## src/rtl/enc_pkg.sv

```systemverilog
// ---------------------------------------------------------------------------
// enc_pkg
// Shared definitions for the quadrature encoder counter:
//   - decode mode encodings (x1 / x2 / x4)
//   - Gray-code forward sequence 00 -> 10 -> 11 -> 01 -> 00, bit 1 = A, bit 0 = B
//   - signed step type carrying -1 / 0 / +1
// ---------------------------------------------------------------------------
`timescale 1ns/1ps
package enc_pkg;

    localparam logic [1:0] ENC_X1 = 2'b00;
    localparam logic [1:0] ENC_X2 = 2'b01;
    localparam logic [1:0] ENC_X4 = 2'b10;   // 2'b11 also decodes as x4

    // Forward (clockwise) Gray sequence, state = {A, B}
    localparam logic [1:0] GRAY_S0 = 2'b00;
    localparam logic [1:0] GRAY_S1 = 2'b10;
    localparam logic [1:0] GRAY_S2 = 2'b11;
    localparam logic [1:0] GRAY_S3 = 2'b01;

    typedef logic signed [1:0] step_t;

    localparam step_t STEP_NONE = 2'sb00;
    localparam step_t STEP_FWD  = 2'sb01;
    localparam step_t STEP_REV  = 2'sb11;

    // State that follows s when rotating forward
    function automatic logic [1:0] gray_fwd_next(input logic [1:0] s);
        case (s)
            GRAY_S0: return GRAY_S1;
            GRAY_S1: return GRAY_S2;
            GRAY_S2: return GRAY_S3;
            default: return GRAY_S0;
        endcase
    endfunction

endpackage

```

## src/rtl/enc_debounce.sv

```systemverilog
// ---------------------------------------------------------------------------
// enc_debounce
// One encoder phase: 2-FF synchroniser followed by a sample-history filter.
// The synced level is shifted into a DEB_SAMPLES-deep history on each tick;
// the filtered level only moves when the whole history agrees.
// Ports:
//   clk     : system clock
//   rst     : synchronous active-high reset (all state -> RESET_LVL)
//   i_raw   : asynchronous raw pin
//   i_tick  : one-clk sample strobe from the shared prescaler
//   o_level : filtered level
// ---------------------------------------------------------------------------
`timescale 1ns/1ps
module enc_debounce
    import enc_pkg::*;
#(
    parameter int   DEB_SAMPLES = 2,
    parameter logic RESET_LVL   = 1'b1
) (
    input  logic clk,
    input  logic rst,
    input  logic i_raw,
    input  logic i_tick,
    output logic o_level
);

    logic [1:0]             r_sync;
    logic [DEB_SAMPLES-1:0] r_hist;
    logic                   r_level;
    logic [DEB_SAMPLES-1:0] w_hist_next;

    // History including the sample taken on this tick; the decision uses it
    // so the level can move on the very tick that completes the run.
    assign w_hist_next = {r_hist[DEB_SAMPLES-2:0], r_sync[1]};

    always_ff @(posedge clk) begin
        if (rst) begin
            r_sync  <= {2{RESET_LVL}};
            r_hist  <= {DEB_SAMPLES{RESET_LVL}};
            r_level <= RESET_LVL;
        end else begin
            r_sync <= {r_sync[0], i_raw};
            if (i_tick) begin
                r_hist <= w_hist_next;
                if (&w_hist_next) begin
                    r_level <= 1'b1;
                end else if (~|w_hist_next) begin
                    r_level <= 1'b0;
                end
            end
        end
    end

    assign o_level = r_level;

endmodule

```

## src/rtl/quad_encoder_counter.sv

```systemverilog
// ---------------------------------------------------------------------------
// quad_encoder_counter
// Debounced quadrature decoder with detent accumulation and a bounded
// position counter (saturating or wrapping), parallel load and
// illegal-transition flagging.
// Ports:
//   clk, rst          : clock, synchronous active-high reset
//   enc_a, enc_b      : raw encoder phases (async, idle high)
//   mode              : 00 x1, 01 x2, 1x x4
//   load_en, load_val : load strobe and value (clamped to the bounds)
//   position          : current position
//   cw, ccw           : one-clk pulse per reported step
//   dir               : sticky direction of last reported step (1 = cw)
//   at_min, at_max    : position sits on a bound
//   err               : one-clk pulse when both phases change together
// ---------------------------------------------------------------------------
`timescale 1ns/1ps
module quad_encoder_counter
    import enc_pkg::*;
#(
    parameter int CNT_W            = 6,
    parameter int CNT_MIN          = 0,
    parameter int CNT_MAX          = 36,
    parameter int CNT_INIT         = 18,
    parameter int DEB_DIV          = 100000,
    parameter int DEB_SAMPLES      = 2,
    parameter int STEPS_PER_DETENT = 1,
    parameter int WRAP             = 0,
    parameter int INVERT           = 0
) (
    input  logic             clk,
    input  logic             rst,
    input  logic             enc_a,
    input  logic             enc_b,
    input  logic [1:0]       mode,
    input  logic             load_en,
    input  logic [CNT_W-1:0] load_val,
    output logic [CNT_W-1:0] position,
    output logic             cw,
    output logic             ccw,
    output logic             dir,
    output logic             at_min,
    output logic             at_max,
    output logic             err
);

    localparam int PRE_W = (DEB_DIV > 1) ? $clog2(DEB_DIV) : 1;
    localparam logic [PRE_W-1:0] PRE_LAST = PRE_W'(DEB_DIV - 1);
    localparam int ACC_W = 4;   // holds -4..+4
    localparam logic signed [ACC_W-1:0] SPD_P = ACC_W'(STEPS_PER_DETENT);
    localparam logic signed [ACC_W-1:0] SPD_N = -SPD_P;
    localparam logic [CNT_W-1:0] L_MIN  = CNT_W'(CNT_MIN);
    localparam logic [CNT_W-1:0] L_MAX  = CNT_W'(CNT_MAX);
    localparam logic [CNT_W-1:0] L_INIT = CNT_W'(CNT_INIT);
    localparam logic [CNT_W:0]   L_MAX1 = (CNT_W+1)'(CNT_MAX);

    logic [PRE_W-1:0]        r_presc;
    logic [1:0]              r_prev_ab;
    logic [1:0]              r_mode_prev;
    logic signed [ACC_W-1:0] r_acc;
    logic [CNT_W-1:0]        r_pos;
    logic                    r_cw, r_ccw, r_err, r_dir;

    logic                    w_tick;
    logic [1:0]              w_raw;
    logic [1:0]              w_ab;
    logic [1:0]              w_changed;
    logic                    w_fwd;
    logic                    w_mode_chg;
    step_t                   w_step_raw, w_step;
    logic signed [ACC_W-1:0] w_acc_base, w_acc_sum, w_acc_next;
    logic                    w_cw_next, w_ccw_next, w_dir_next;
    logic [CNT_W:0]          w_pos_inc, w_pos_dec;
    logic [CNT_W-1:0]        w_load_clamped, w_pos_next;

    // ---------------- debounce tick and per-phase filters -----------------
    assign w_tick = (r_presc == PRE_LAST);

    always_ff @(posedge clk) begin
        if (rst || w_tick) begin
            r_presc <= '0;
        end else begin
            r_presc <= r_presc + 1'b1;
        end
    end

    assign w_raw = {enc_a, enc_b};

    generate
        for (genvar gi = 0; gi < 2; gi++) begin : g_phase
            enc_debounce #(
                .DEB_SAMPLES (DEB_SAMPLES),
                .RESET_LVL   (1'b1)
            ) u_deb (
                .clk     (clk),
                .rst     (rst),
                .i_raw   (w_raw[gi]),
                .i_tick  (w_tick),
                .o_level (w_ab[gi])
            );
        end
    endgenerate

    // ---------------- Gray decode ----------------
    assign w_changed  = w_ab ^ r_prev_ab;
    assign w_fwd      = (w_ab == gray_fwd_next(r_prev_ab));
    assign w_mode_chg = (mode != r_mode_prev);

    always_comb begin
        w_step_raw = STEP_NONE;
        // Only single-bit changes are legal steps
        if (w_changed == 2'b01 || w_changed == 2'b10) begin
            case (mode)
                ENC_X1: begin
                    if (r_prev_ab[1] && !w_ab[1]) begin
                        w_step_raw = w_ab[0] ? STEP_FWD : STEP_REV;
                    end
                end
                ENC_X2: begin
                    if (w_changed[1]) begin
                        w_step_raw = w_fwd ? STEP_FWD : STEP_REV;
                    end
                end
                default: begin
                    w_step_raw = w_fwd ? STEP_FWD : STEP_REV;
                end
            endcase
        end
        w_step = (INVERT != 0) ? step_t'(-w_step_raw) : w_step_raw;
    end

    // ---------------- detent accumulator ----------------
    // A reversal (or a mode change) restarts the count from zero before the
    // new step is added.
    assign w_acc_base = (w_mode_chg || (r_acc != '0 && (r_acc[ACC_W-1] != w_step[1])))
                        ? '0 : r_acc;
    assign w_acc_sum  = w_acc_base + ACC_W'(w_step);

    always_comb begin
        w_acc_next = w_mode_chg ? '0 : r_acc;
        w_cw_next  = 1'b0;
        w_ccw_next = 1'b0;
        if (load_en) begin
            w_acc_next = '0;            // simultaneous step is dropped
        end else if (w_step != STEP_NONE) begin
            if (w_acc_sum == SPD_P) begin
                w_cw_next  = 1'b1;
                w_acc_next = '0;
            end else if (w_acc_sum == SPD_N) begin
                w_ccw_next = 1'b1;
                w_acc_next = '0;
            end else begin
                w_acc_next = w_acc_sum;
            end
        end
    end

    // ---------------- position counter ----------------
    assign w_pos_inc = {1'b0, r_pos} + 1'b1;
    assign w_pos_dec = {1'b0, r_pos} - 1'b1;

    always_comb begin
        if (int'(load_val) < CNT_MIN) begin
            w_load_clamped = L_MIN;
        end else if ({1'b0, load_val} > L_MAX1) begin
            w_load_clamped = L_MAX;
        end else begin
            w_load_clamped = load_val;
        end
    end

    always_comb begin
        w_pos_next = r_pos;
        w_dir_next = r_dir;
        if (load_en) begin
            w_pos_next = w_load_clamped;
        end else if (w_cw_next) begin
            w_dir_next = 1'b1;
            if (w_pos_inc > L_MAX1) begin
                w_pos_next = (WRAP != 0) ? L_MIN : L_MAX;
            end else begin
                w_pos_next = w_pos_inc[CNT_W-1:0];
            end
        end else if (w_ccw_next) begin
            w_dir_next = 1'b0;
            if (r_pos == L_MIN) begin
                w_pos_next = (WRAP != 0) ? L_MAX : L_MIN;
            end else begin
                w_pos_next = w_pos_dec[CNT_W-1:0];
            end
        end
    end

    always_ff @(posedge clk) begin
        if (rst) begin
            r_prev_ab   <= 2'b11;
            r_mode_prev <= mode;
            r_acc       <= '0;
            r_pos       <= L_INIT;
            r_cw        <= 1'b0;
            r_ccw       <= 1'b0;
            r_err       <= 1'b0;
            r_dir       <= 1'b1;
        end else begin
            r_prev_ab   <= w_ab;
            r_mode_prev <= mode;
            r_acc       <= w_acc_next;
            r_pos       <= w_pos_next;
            r_cw        <= w_cw_next;
            r_ccw       <= w_ccw_next;
            r_err       <= &w_changed;
            r_dir       <= w_dir_next;
        end
    end

    assign position = r_pos;
    assign cw       = r_cw;
    assign ccw      = r_ccw;
    assign dir      = r_dir;
    assign err      = r_err;
    assign at_min   = (r_pos == L_MIN);
    assign at_max   = (r_pos == L_MAX);

endmodule

```

## config.mk

```make
export PLATFORM = ihp-sg13g2
export DESIGN_NAME = quad_encoder_counter
export DESIGN_NICKNAME = d
export VERILOG_FILES = /design/src/rtl/enc_pkg.sv /design/src/rtl/enc_debounce.sv /design/src/rtl/quad_encoder_counter.sv
export SDC_FILE = /design/constraint.sdc
export NUM_CORES = 1
export LEC_CHECK = 0
export BUFFER_PORTS_ARGS = -buffer_cell sg13g2_buf_2
export CAP_MARGIN = 20
export CELL_PAD_IN_SITES_DETAIL_PLACEMENT = 1
export CELL_PAD_IN_SITES_GLOBAL_PLACEMENT = 1
export CORE_AREA = 30 30 149 152
export CTS_CLUSTER_DIAMETER = 150
export DETAILED_ROUTE_END_ITERATION = 6
export DIE_AREA = 0 0 179 182
export GPL_TIMING_DRIVEN = 0
export HOLD_SLACK_MARGIN = 0.06
export PLACE_DENSITY = 0.63
export SYNTH_ARGS = -nofsm -noshare
export SYNTH_HDL_FRONTEND = slang
export SYNTH_SLANG_ARGS = --single-unit
export TNS_END_PERCENT = 10
```

## constraint.sdc

```tcl
create_clock -name clk -period 2.2 [get_ports clk]
set_clock_uncertainty 0.2 [all_clocks]
set_input_delay 0.22 -clock clk [delete_from_list [all_inputs] [get_ports clk]]
set_output_delay 0.22 -clock clk [all_outputs]
set_load 0.02 [all_outputs]
```

# ---- Word-level counts from Yosys, hierarchy flattened
# Cells that the tools add are included.
dict set report classes {
  add_sub_neg 4
  multipliers 0
  div 0
  magnitude_cmp 2
  eq_ne 14
  n_shift 0
  mux 31
  bitwise 2
  reduce_logical 23
}
# cell n
set ops {}
lappend ops {{6-bit 2-to-1 mux} 6}
lappend ops {{4-bit 2-to-1 mux} 5}
lappend ops {{17-bit by 1-bit adder with 17-bit output (second input constant)} 1}
lappend ops {{17-bit == test (second input constant)} 1}
lappend ops {{1-bit 2-to-1 mux} 13}
lappend ops {{2-bit AND reduction} 6}
lappend ops {{2-bit 2-to-1 mux} 5}
lappend ops {{6-bit by 1-bit adder with 7-bit output (second input constant)} 1}
lappend ops {{7-bit by 6-bit greater-than comparator with 1-bit output (second input constant)} 1}
lappend ops {{2-bit == test (second input constant)} 3}
lappend ops {{6-bit == test (second input constant)} 1}
lappend ops {{6-bit greater-than comparator (second input constant)} 1}
lappend ops {{6-bit zero test} 1}
lappend ops {{2-bit one-hot mux with 3 select lines} 1}
lappend ops {{2-bit nonzero test} 3}
lappend ops {{2-bit OR reduction} 3}
lappend ops {{6-bit by 1-bit subtractor with 6-bit output (second input constant)} 1}
lappend ops {{4-bit by 2-bit adder with 4-bit output} 1}
lappend ops {{2-bit by 1-bit == test with 1-bit output (second input constant)} 2}
lappend ops {{4-bit by 1-bit == test with 1-bit output (second input constant)} 1}
lappend ops {{4-bit by 2-bit == test with 1-bit output (second input constant)} 1}
lappend ops {{2-bit zero test} 2}
lappend ops {{2-bit by 1-bit inequality test with 1-bit output (second input constant)} 2}
lappend ops {{2-bit one-hot mux with 2 select lines} 1}
lappend ops {{other kinds (10)} 13}
dict set report word_totals {
  register_bits 43
  latch_bits 0
  mem_bits_rw 0
  rom_bits 0
  input_bits 13
  output_inout_bits 12
  word_cells 91
  n_memories 0
}

# ---- Depth between registers and ports, before layout
# Gate-level depths: netlist of run 1.
dict set report logic_depth {
  word_depth 20
  mapped_depth 11
  depth_no_buf 8
}

# ---- Modules after synthesis
# Synthesis of run 1 repeated with hierarchy kept, for this count alone.
dict set report unflattened {
  hier_cells 306
  area_unflattened_um2 4695.6
}
# mod n_inst cells_each area_each_um2 seq_area_each_um2
set by_module_without_submodules {}
lappend by_module_without_submodules {quad_encoder_counter 1 276 4111.3 1714.6}
lappend by_module_without_submodules {enc_debounce 2 15 292.1 196.0}

# ---- Least setup slack after synthesis of run 1
# OpenSTA, ideal clock, no wires.
dict set report synth_path {
  path_kind {flip-flop to flip-flop}
  start {register g_phase[0].u_deb.r_level}
  end {register r_pos[3], in the netlist position[3]}
  setup_ps 138
  t_arrival_ps 1503
  t_required_ps 1862
  setup_slack_ps 359
  stages_incl_launch_ff 11
  n_path_buf 2
  period_less_slack_ps 1841
  path_cell_list {dfrbpq_1 > xor2_1 > mux2_1 > a21o_1 > buf_8 > nand4_1 > nand3_1 > buf_8 > nor4_1 > o21ai_1 > a221oi_1}
}
dict set report synth_via {
  elab_chain_len 16
  word_cells_on_any_way 29
  cone_classes {add/sub (1); eq/ne (6); mux (16); bitwise (1); reduce/logical (5)}
}
# element line
set synth_rtl {}
lappend synth_rtl {{from (decl)} enc_debounce.sv:29} ;# logic r_level;
lappend synth_rtl {{from (signal assigned)} enc_debounce.sv:40} ;# r_level <= RESET_LVL;
lappend synth_rtl {{from (signal assigned)} enc_debounce.sv:46} ;# r_level <= 1'b1;
lappend synth_rtl {{from (signal assigned)} enc_debounce.sv:48} ;# r_level <= 1'b0;
lappend synth_rtl {{2-bit == test} quad_encoder_counter.sv:106} ;# assign w_fwd = (w_ab == gray_fwd_next(r_prev_ab));
lappend synth_rtl {{2-bit 2-to-1 mux} {quad_encoder_counter.sv:121, quad_encoder_counter.sv:125}}
lappend synth_rtl {{2-bit 2-to-1 mux} quad_encoder_counter.sv:120} ;# if (w_changed[1]) begin
lappend synth_rtl {{2-bit one-hot mux with 2 select lines} quad_encoder_counter.sv:113} ;# case (mode)
lappend synth_rtl {{2-bit 2-to-1 mux (*)} quad_encoder_counter.sv:112} ;# if (w_changed == 2'b01 || w_changed == 2'b10) begin
lappend synth_rtl {{1-bit inequality test} quad_encoder_counter.sv:135} ;# assign w_acc_base = (w_mode_chg || (r_acc != '0 && (r_acc[ACC_W-1] != w_step[1])))
lappend synth_rtl {{1-bit logical AND} quad_encoder_counter.sv:135}
lappend synth_rtl {{1-bit logical OR} quad_encoder_counter.sv:135}
lappend synth_rtl {{4-bit 2-to-1 mux} quad_encoder_counter.sv:136} ;# ? '0 : r_acc;
lappend synth_rtl {{4-bit by 2-bit adder with 4-bit output} quad_encoder_counter.sv:137} ;# assign w_acc_sum = w_acc_base + ACC_W'(w_step);
lappend synth_rtl {{4-bit by 1-bit == test with 1-bit output or 4-bit by 2-bit == test with 1-bit output (tied branches)} {quad_encoder_counter.sv:149, quad_encoder_counter.sv:146}}
lappend synth_rtl {{1-bit 2-to-1 mux (on tied branches)} {quad_encoder_counter.sv:149, quad_encoder_counter.sv:146}}
lappend synth_rtl {{1-bit 2-to-1 mux (on tied branches)} {quad_encoder_counter.sv:146, quad_encoder_counter.sv:145}}
lappend synth_rtl {{1-bit 2-to-1 mux (on tied branches)} {quad_encoder_counter.sv:145, quad_encoder_counter.sv:143}}
lappend synth_rtl {{1-bit 2-to-1 mux or 6-bit 2-to-1 mux (tied branches)} {quad_encoder_counter.sv:143, quad_encoder_counter.sv:177}}
lappend synth_rtl {{3-bit nonzero test (no line) or 6-bit 2-to-1 mux (tied branches)} n/a}
lappend synth_rtl {{to (signal assigned)} quad_encoder_counter.sv:208} ;# r_pos <= w_pos_next;
lappend synth_rtl {{to (decl)} quad_encoder_counter.sv:61} ;# logic [CNT_W-1:0] r_pos;
# Every way passes the cells marked *; elsewhere a longest branch is shown, timed or not.
# A chain may end at the register's enable or synchronous reset.

# ---- Worst setup path after layout of run 1
# Same ends and word-level chain as after synthesis.

==> results of run 1 <==
sequential cells by signal (all words and copies together) (netlist names), 2 cells and up:
name,cells
r_prev_ab,2
r_presc,17
g_phase.u_deb.r_sync,4
position,6
r_mode_prev,2
g_phase.u_deb.o_level,2
g_phase.u_deb.r_hist,2
r_acc,4
repair_timing:
item / CTS / global route
hold buffers: 6 / 0
hold endpoints to repair: 6 / 0
endpoints found under the setup margin: 6 / 6
setup buffers: 5 / 2
pin swaps: 4 / 5
gates resized for setup: 3 / 7
cells by family (layout without fill, tap and decap cells):
logic type / Yosys count / count (layout) / synth area share
muxes: 5 / 5 / 0.01909
buffers and inverters: 34 / 99 / 0.06175
other: 1 / 43 / 0.001497
AOI/OAI and AO/OA: 66 / 66 / 0.1381
and+or+nand+nor: 153 / 153 / 0.2822
xor gates and xnor gates: 21 / 21 / 0.06288
DFF: 43 / 43 / 0.4345
worst max-delay path by stage:
stage,slack (ns),cells past startpoint,to,startpoint
after detailed placement,-0.26,12,position[3]$_SDFFE_PP0P_,g_phase[1].u_deb.o_level$_SDFFE_PP1P_
after global placement,0.02,10,position[3]$_SDFFE_PP0P_,g_phase[0].u_deb.o_level$_SDFFE_PP1P_
final,0.14,11,position[3]$_SDFFE_PP0P_,g_phase[0].u_deb.o_level$_SDFFE_PP1P_
after CTS,0.02,11,position[3]$_SDFFE_PP0P_,g_phase[0].u_deb.o_level$_SDFFE_PP1P_
after global routing,0.0006,12,position[3]$_SDFFE_PP0P_,g_phase[1].u_deb.o_level$_SDFFE_PP1P_
after floorplan,0.36,10,position[3]$_SDFFE_PP0P_,g_phase[0].u_deb.o_level$_SDFFE_PP1P_
metal layers:
metal	routed length, um	share of wire
Metal4	171	0.017
Metal2	5491	0.54
Metal5	0	0
Metal3	4428	0.44
per-stage QoR:
step / hold slack, ns / cell area, um^2 / setup WS [ns] / TNS [ns]
after global placement: 0.07252 / 5371 / 0.01960 / 0
after global routing: 0.09389 / 5830 / 0.0006188 / 0
after floorplan: 0.05223 / 5153 / 0.3588 / 0
after detailed placement: 0.07236 / 5472 / -0.2592 / -0.9148
after CTS: 0.07942 / 5770 / 0.01509 / 0
final: 0.08359 / 5830 / 0.1377 / 0
critical path, cell delays in order (launching register included):
cell and delay, ns:
dfrbpq_1 0.28, xor2_1 0.18, mux2_1 0.20, a21o_1 0.14
buf_8 0.09, nand4_1 0.07, nand3_1 0.14, buf_8 0.12
buf_4 0.10, nor4_2 0.14, o21ai_1 0.08, a221oi_1 0.17
power breakdown:
part / switching (W) / internal [W] / total [W]
clock: 0.000184 / 0.000157 / 0.000342
combinational: 0.0000749 / 0.0000456 / 0.000121
sequential: 0.00000923 / 0.00105 / 0.00105
total: 0.000268 / 0.00125 / 0.00152
area by class of cell:
| type | instances | share of cell area |
|---|---|---|
| multi-input cells | 245 | 0.4233 |
| flip-flops and latches | 43 | 0.3617 |
| repair buffers | 51 | 0.08279 |
| tie cells | 43 | 0.05353 |
| plain buffers | 19 | 0.03766 |
| clock buffers | 9 | 0.02241 |
| inverters | 15 | 0.01401 |
| clock inverters | 5 | 0.004669 |
cell usage in the layout (no fill, tap or decap), types with 13 or more instances in the layout:
| cell | synthesis | layout |
|---|---|---|
| a21oi_1 | 20 | 20 |
| buf_1 | 13 | 31 |
| buf_2 | 0 | 25 |
| buf_4 | 2 | 13 |
| dfrbpq_1 | 43 | 42 |
| inv_1 | 15 | 20 |
| nand2_1 | 20 | 19 |
| nand3_1 | 15 | 15 |
| nor2_1 | 44 | 44 |
| nor3_1 | 14 | 13 |
| o21ai_1 | 26 | 26 |
| tiehi | 1 | 43 |
==> flow_summary.toml, run 1 <==
[pwr]
power_density_nw_per_um2 = 260.2
p_total_w = 0.001517
cellLeakagePower_nw = 510.9
vdd_drop_max_uv = 2075

[yosys]
synth_ff_type = "dfrbpq_1"
avgSynthCellArea_um2 = 15.01
synth_common_cells = "nor2_1 (44), dfrbpq_1 (43), o21ai_1 (26)"
synth_most_common_cell = "nor2_1"
ys_ff_latch = 43
synth_top_area_frac = 0.4345
syn_area_um2 = 4848
yosysUniqueCellTypes = 32
yosysTopAreaCell = "dfrbpq_1"
synth_warnings = 1
seq_area_frac_synth = 0.4345
synth_area_leaders = "dfrbpq_1 (43%), nor2_1 (6.6%), o21ai_1 (4.9%), a21oi_1 (3.7%), xor2_1 (3.3%)"
synth_cells = 323

[critical_path]
r2r-start = "g_phase[0].u_deb.o_level$_SDFFE_PP1P_"
r2r_cells = 11
crit_type = "reg -> reg"
r2r_end = "position[3]$_SDFFE_PP0P_"
worstPathMaxFanout = 8
r2r_slack_ns = 0.14
cp.arrival_ns = 1.94
start_kind = "flop"
end_kind = "flop"
crit_required_ns = 2.08

[clocking]
clk_pin_slew_ns = 0.05
clk_path_buf_depth = 2
cts_max_level = 3
cts.sinks = 43
tritoncts = "done"
cts_buffers = 9
insertion_delay_ns = 0.24
clock-root-buffer = "buf_4"

[global_route]
grt_pass1_vias = 2648
antenna_found_initial = 0
grt_max_degree = 9
grtUsagemetal3 = 0.07099
top_usage_layer = "Metal2"
grt_pass1_wl_mm = 16.71
metal4_usage = 0.001483
overflow = 0
grt.total_usage = 0.04439
grt_use_metal2 = 0.1088

[placement]
hpwl_mm = 7.835
gp_congestion = 0.4840
dp_cells = 403
io_buffers = 24

[detailed_routing]
drtPass1Iterations = 4
drt-wirelength-per-cell_um = 23.47
via_count = 2402
drt_iter0_drc = 122
finalWirelength_mm = 10.09
drc = 0
ant_nets = 0
viasPerCell = 5.586

[timing]
fmax_mhz = 484.9
maxSlewHeadroom = 0.8556
worst_pin_slew_ns = 0.3621
setup_viol = 0
slew_viol_final = 0
drv_fanout = 0
hold_violations = 0
finalCritPeriodShare = 0.9374
rsz0062_at_grt = "yes"
min_period_ns = 2.062

[layout]
syn_to_final_growth_pct = 20.25
multi_input_area_um2 = 2468
num_antenna_cells = 0
final_util = 0.4065
nFillCells = 1067
register_area_um2 = 2108
fin_cells = 430
drive_gt1_frac = 0.1163
finalNetCount = 440

[die]
die_w_um = 179
pin_count = 25
dieArea_um2 = 32580
rows = 32
fp.coreArea_um2 = 14340
die_y_um = 182
initial_core_util = 0.3381
tap-cell-count = 0

[job]
drv_cap = 0

[hold_path]
hp-class = "reg -> reg"
min_from = "g_phase[1].u_deb.r_sync[0]$_SDFF_PP1_"
min_to = "g_phase[1].u_deb.r_sync[1]$_SDFF_PP1_"
min_path_cells = 1

[run_status]
status = "completed"
Note: power is estimated with default switching activity, not from simulation.
==> run 2: changes to the inputs <==
Settings changed: CORE_AREA 30 30 149 152 to 20 20 139 142, DIE_AREA 0 0 179 182 to 0 0 159 162, SETUP_SLACK_MARGIN set to 0.3.
==> flow_summary.toml, run 2 (synthesis results as in run 1) <==
[run_status]
status = "completed"

[timing]
min_period_ns = 1.916
rsz0062_at_grt = "yes"
setup_viol = 0
finalWorstSetupSlack_ns = 0.2841
worst_pin_slew_ns = 0.2500
slew_viol_final = 0
finalCritPeriodShare = 0.8708
hold_violations = 0
drv_fanout = 0
maxSlewHeadroom = 0.9003
fmax_mhz = 522.0
whs_ns = 0.07706

[detailed_routing]
drt_iter0_drc = 155
wl_metal4_um = 288
finalWirelength_mm = 10.45
dr_wl_metal3_mm = 4.071
drt-wirelength-per-cell_um = 23.65
drc = 0
drtPass1Iterations = 4
viasPerCell = 5.762
top_layer = "Metal4"
via_count = 2547
ant_nets = 0
wl_metal2_mm = 6.095

[layout]
num_antenna_cells = 0
register_area_um2 = 2114
finalNetCount = 452
drive_gt1_frac = 0.1425
syn_to_final_growth_pct = 23.99
layout_common_cells = "nor2_1 (43), tiehi (43), dfrbpq_1 (39)"
fin_cells = 442
nFillCells = 1020
multi_input_area_um2 = 2489
largest_reg_flops = 17
largest_register = "r_presc"

[die]
pin_count = 25
dieArea_um2 = 25760
die_w_um = 159
tap-cell-count = 0
initial_core_util = 0.3490
rows = 31
die_y_um = 162
fp.coreArea_um2 = 13890

[pwr]
power_density_nw_per_um2 = 255.5
combPwrFrac = 0.082
swShare = 0.1853
clock_power_share = 0.231
seqPwrFrac = 0.687
p_int_w = 0.001251
cellLeakagePower_nw = 477.0
vdd_drop_max_uv = 2487
power_switching_w = 0.0002845
p_total_w = 0.001536

[clocking]
tritoncts = "done"
clock-root-buffer = "buf_4"
clk_path_buf_depth = 2
cts.sinks = 43
cts_buffers = 9
clk_pin_slew_ns = 0.05
insertion_delay_ns = 0.23
cts_max_level = 3

[critical_path]
cp.arrival_ns = 1.80
r2r_cells = 12
worstPathMaxFanout = 8
crit_required_ns = 2.08
end_kind = "flop"
start_kind = "flop"
crit_type = "reg -> reg"

[global_route]
grt.total_usage = 0.05562
grt_pass1_wl_mm = 16.51
grt_pass1_vias = 2656
grt_max_degree = 9
overflow = 0
antenna_found_initial = 0

[placement]
dp_cells = 403
io_buffers = 24
hpwl_mm = 7.578
dp_slack_ns = -0.1794
gp_congestion = 0.4775

[job]
drv_cap = 0

[hold_path]
min_path_cells = 3
hp-class = "in -> reg"
[run 2: worst paths after layout]
kind | end | from | slack, ns
worst min-delay path | position[1]$_SDFFE_PP1P_ | load_val[1] | 0.08
worst max register to register | position[3]$_SDFFE_PP0P_ | g_phase[1].u_deb.o_level$_SDFFE_PP1P_ | 0.28
worst max-delay path | position[3]$_SDFFE_PP0P_ | g_phase[1].u_deb.o_level$_SDFFE_PP1P_ | 0.28
worst min register to register | g_phase[0].u_deb.r_sync[1]$_SDFF_PP1_ | g_phase[0].u_deb.r_sync[0]$_SDFF_PP1_ | 0.09
[run 2: routing by layer]
metal   up-vias  track usage
Metal3       62      0.08064
Metal5        -            0
Metal2     1137       0.1509
Metal1     1348            -
Metal4        0    0.0001788
[run 2: power by group through the flow]
stage	registers [W]	logic [W]	clock network, W
after floorplan	0.00107	0.0000650	0
after global placement	0.00107	0.000106	0
after detailed placement	0.00107	0.000113	0
after CTS	0.00105	0.000121	0.000374
after global routing	0.00105	0.000141	0.000403
final	0.00105	0.000126	0.000355
[run 2: repair_timing]
item	in CTS	in global routing
gates resized for setup	18	10
setup endpoints to repair	20	16
hold buffers	6	0
setup buffers	13	6
pin swaps	8	13
endpoints found under the hold margin	6	0
[run 2: critical path, cell delays in order, from the launching register on]
cell      delay [ns]
dfrbpq_2        0.20
buf_8           0.08
buf_8           0.07
mux2_1          0.15
o21ai_1         0.13
buf_8           0.11
or4_1           0.10
nand3_1         0.16
buf_8           0.13
buf_8           0.09
nor3_2          0.09
nand3_1         0.10
a221oi_1        0.15
[run 2: layout make-up]
class	count	area share
clock inverter	5	0.004528
multi-input combinational	245	0.4141
inverter	15	0.01358
tie	43	0.05192
buffer	19	0.04045
clock buffer	9	0.02173
timing repair buffer	63	0.1020
sequential	43	0.3516
[run 2: stage by stage]
step	utilization	area (um^2)	setup TNS (ns)
after CTS	0.4250	5904	0
final	0.4327	6011	0
after detailed placement	0.3939	5472	-0.4793
after global placement	0.3866	5371	0
after global routing	0.4327	6011	0
after floorplan	-	5153	0
==> run 3: changes to the inputs <==
Clock period 2.2 ns to 1.94 ns, I/O delays scaled along.
==> flow_summary.toml, run 3 (synthesis results as in run 1) <==
[run_status]
status = "completed"

[layout]
syn_to_final_growth_pct = 25.79
largest_reg_flops = 17
stdcell_area_um2 = 6098
layout_common_cells = "tiehi (43), nor2_1 (42), dfrbpq_1 (36)"
finalNetCount = 445
drive_gt1_frac = 0.1648
largest_register = "r_presc"
multi_input_area_um2 = 2493
register_area_um2 = 2119
final_common_cell = "tiehi"
num_antenna_cells = 0
nFillCells = 992

[critical_path]
path_buf_inv = 5
end_kind = "flop"
path_delay_family = "buffers and inverters"
cpPeakStageDelay_ns = 0.20
crit_type = "reg -> reg"
worstPathMaxFanout = 8
path_cells = "buf_8, buf_16, mux2_1, o21ai_1, buf_8, nand4_1, buf_1, and3_1, buf_4, nor3_1, o21ai_1, a22oi_1"
start_kind = "flop"
cp.arrival_ns = 1.82
crit_required_ns = 1.83
crit_cells = 12
slowest_stage = "dfrbpq_2"
r2r_cells = 12

[die]
dieArea_um2 = 25760
die_w_um = 159
pin_count = 25
rows = 31
tap-cell-count = 0
initial_core_util = 0.3490
fp.coreArea_um2 = 13890
die_y_um = 162

[placement]
gp_congestion = 0.4949
io_buffers = 24
place_area_um2 = 5510
hpwl_mm = 7.540

[global_route]
grt_max_degree = 9
overflow = 0
grt_pass1_vias = 2661
grt_pass1_wl_mm = 16.47
antenna_found_initial = 0
grt.total_usage = 0.05558

[detailed_routing]
finalWirelength_mm = 10.10
drc = 0
drtPass1Iterations = 4
via_count = 2485
drt-wirelength-per-cell_um = 23.10
drt_iter0_drc = 119
ant_nets = 0
viasPerCell = 5.686

[job]
drv_cap = 0

[timing]
setup_viol = 0
slew_viol_final = 0
rsz0062_at_grt = "yes"
finalCritPeriodShare = 0.9921
hold_violations = 0
maxSlewHeadroom = 0.9000
min_period_ns = 1.925
fmax_mhz = 519.6
drv_fanout = 0
worst_pin_slew_ns = 0.2506

[clocking]
insertion_delay_ns = 0.23
clk_path_buf_depth = 2
tritoncts = "done"
cts_buffers = 9
cts.sinks = 43
clk_pin_slew_ns = 0.05
cts_max_level = 3
clock-root-buffer = "buf_4"

[pwr]
p_total_w = 0.001755
cellLeakagePower_nw = 476.9
vdd_drop_max_uv = 1858
power_density_nw_per_um2 = 287.8

[hold_path]
hp-class = "reg -> reg"
min_path_cells = 1
## run 3: cell count changes in the layout (fill, tap and decap cells not counted), moves of 2 or more
| cell | delta |
|---|---|
| buf_1 | -10 |
| dfrbpq_1 | -3 |
| dfrbpq_2 | +3 |
| buf_16 | +2 |
| buf_4 | +2 |
## run 3: worst paths after layout
kind | endpoint | startpoint | slack (ns)
setup / recovery | position[1]$_SDFFE_PP1P_ | g_phase[1].u_deb.o_level$_SDFFE_PP1P_ | 0.02
hold / removal | g_phase[0].u_deb.r_sync[1]$_SDFF_PP1_ | g_phase[0].u_deb.r_sync[0]$_SDFF_PP1_ | 0.09
setup reg to reg | position[1]$_SDFFE_PP1P_ | g_phase[1].u_deb.o_level$_SDFFE_PP1P_ | 0.02
hold reg to reg | g_phase[0].u_deb.r_sync[1]$_SDFF_PP1_ | g_phase[0].u_deb.r_sync[0]$_SDFF_PP1_ | 0.09
## run 3: metrics by stage
step	TNS, ns	hold WS [ns]	setup WS, ns	instances	util
detailed placement	-2.546	0.07211	-0.5000	403	0.3966
floorplan	0	0.02623	0.1985	365	-
finish	0	0.08611	0.01529	437	0.4389
global route	-0.5280	0.07808	-0.1116	437	0.4389
global placement	-0.2809	0.06833	-0.1303	389	0.3893
CTS	0	0.07415	0.04223	437	0.4315
## run 3: final cells by class
type                            count  share of cell area
Timing Repair Buffer               56              0.1029
Multi-Input combinational cell    245              0.4088
Clock buffer                       11             0.02380
Clock inverter                      5            0.004463
Sequential cell                    43              0.3475
Inverter                           15             0.01339
Buffer                             19             0.04790
Tie cell                           43             0.05118
## run 3: timing repair
item	4_1_cts	5_1_grt
hold endpoints to repair	7	0
setup buffers	11	0
hold buffers	7	0
pin swaps	8	16
resized for setup	18	20
endpoints found under the setup margin	25	31
## run 3: routing by layer
metal   up-vias  GRT usage  part of all wire  wire length (um)
Metal1     1334          -                 -                 -
Metal2     1122     0.1346              0.52              5289
Metal3       29    0.09226              0.46              4631
Metal4        0  0.0007152             0.017               175
Metal5        -          0                 0                 0
## run 3: power by group
group          internal (W)  switching (W)  total (W)
Clock              0.000190       0.000222   0.000412
Combinational     0.0000567      0.0000892   0.000146
Sequential          0.00119      0.0000105    0.00120
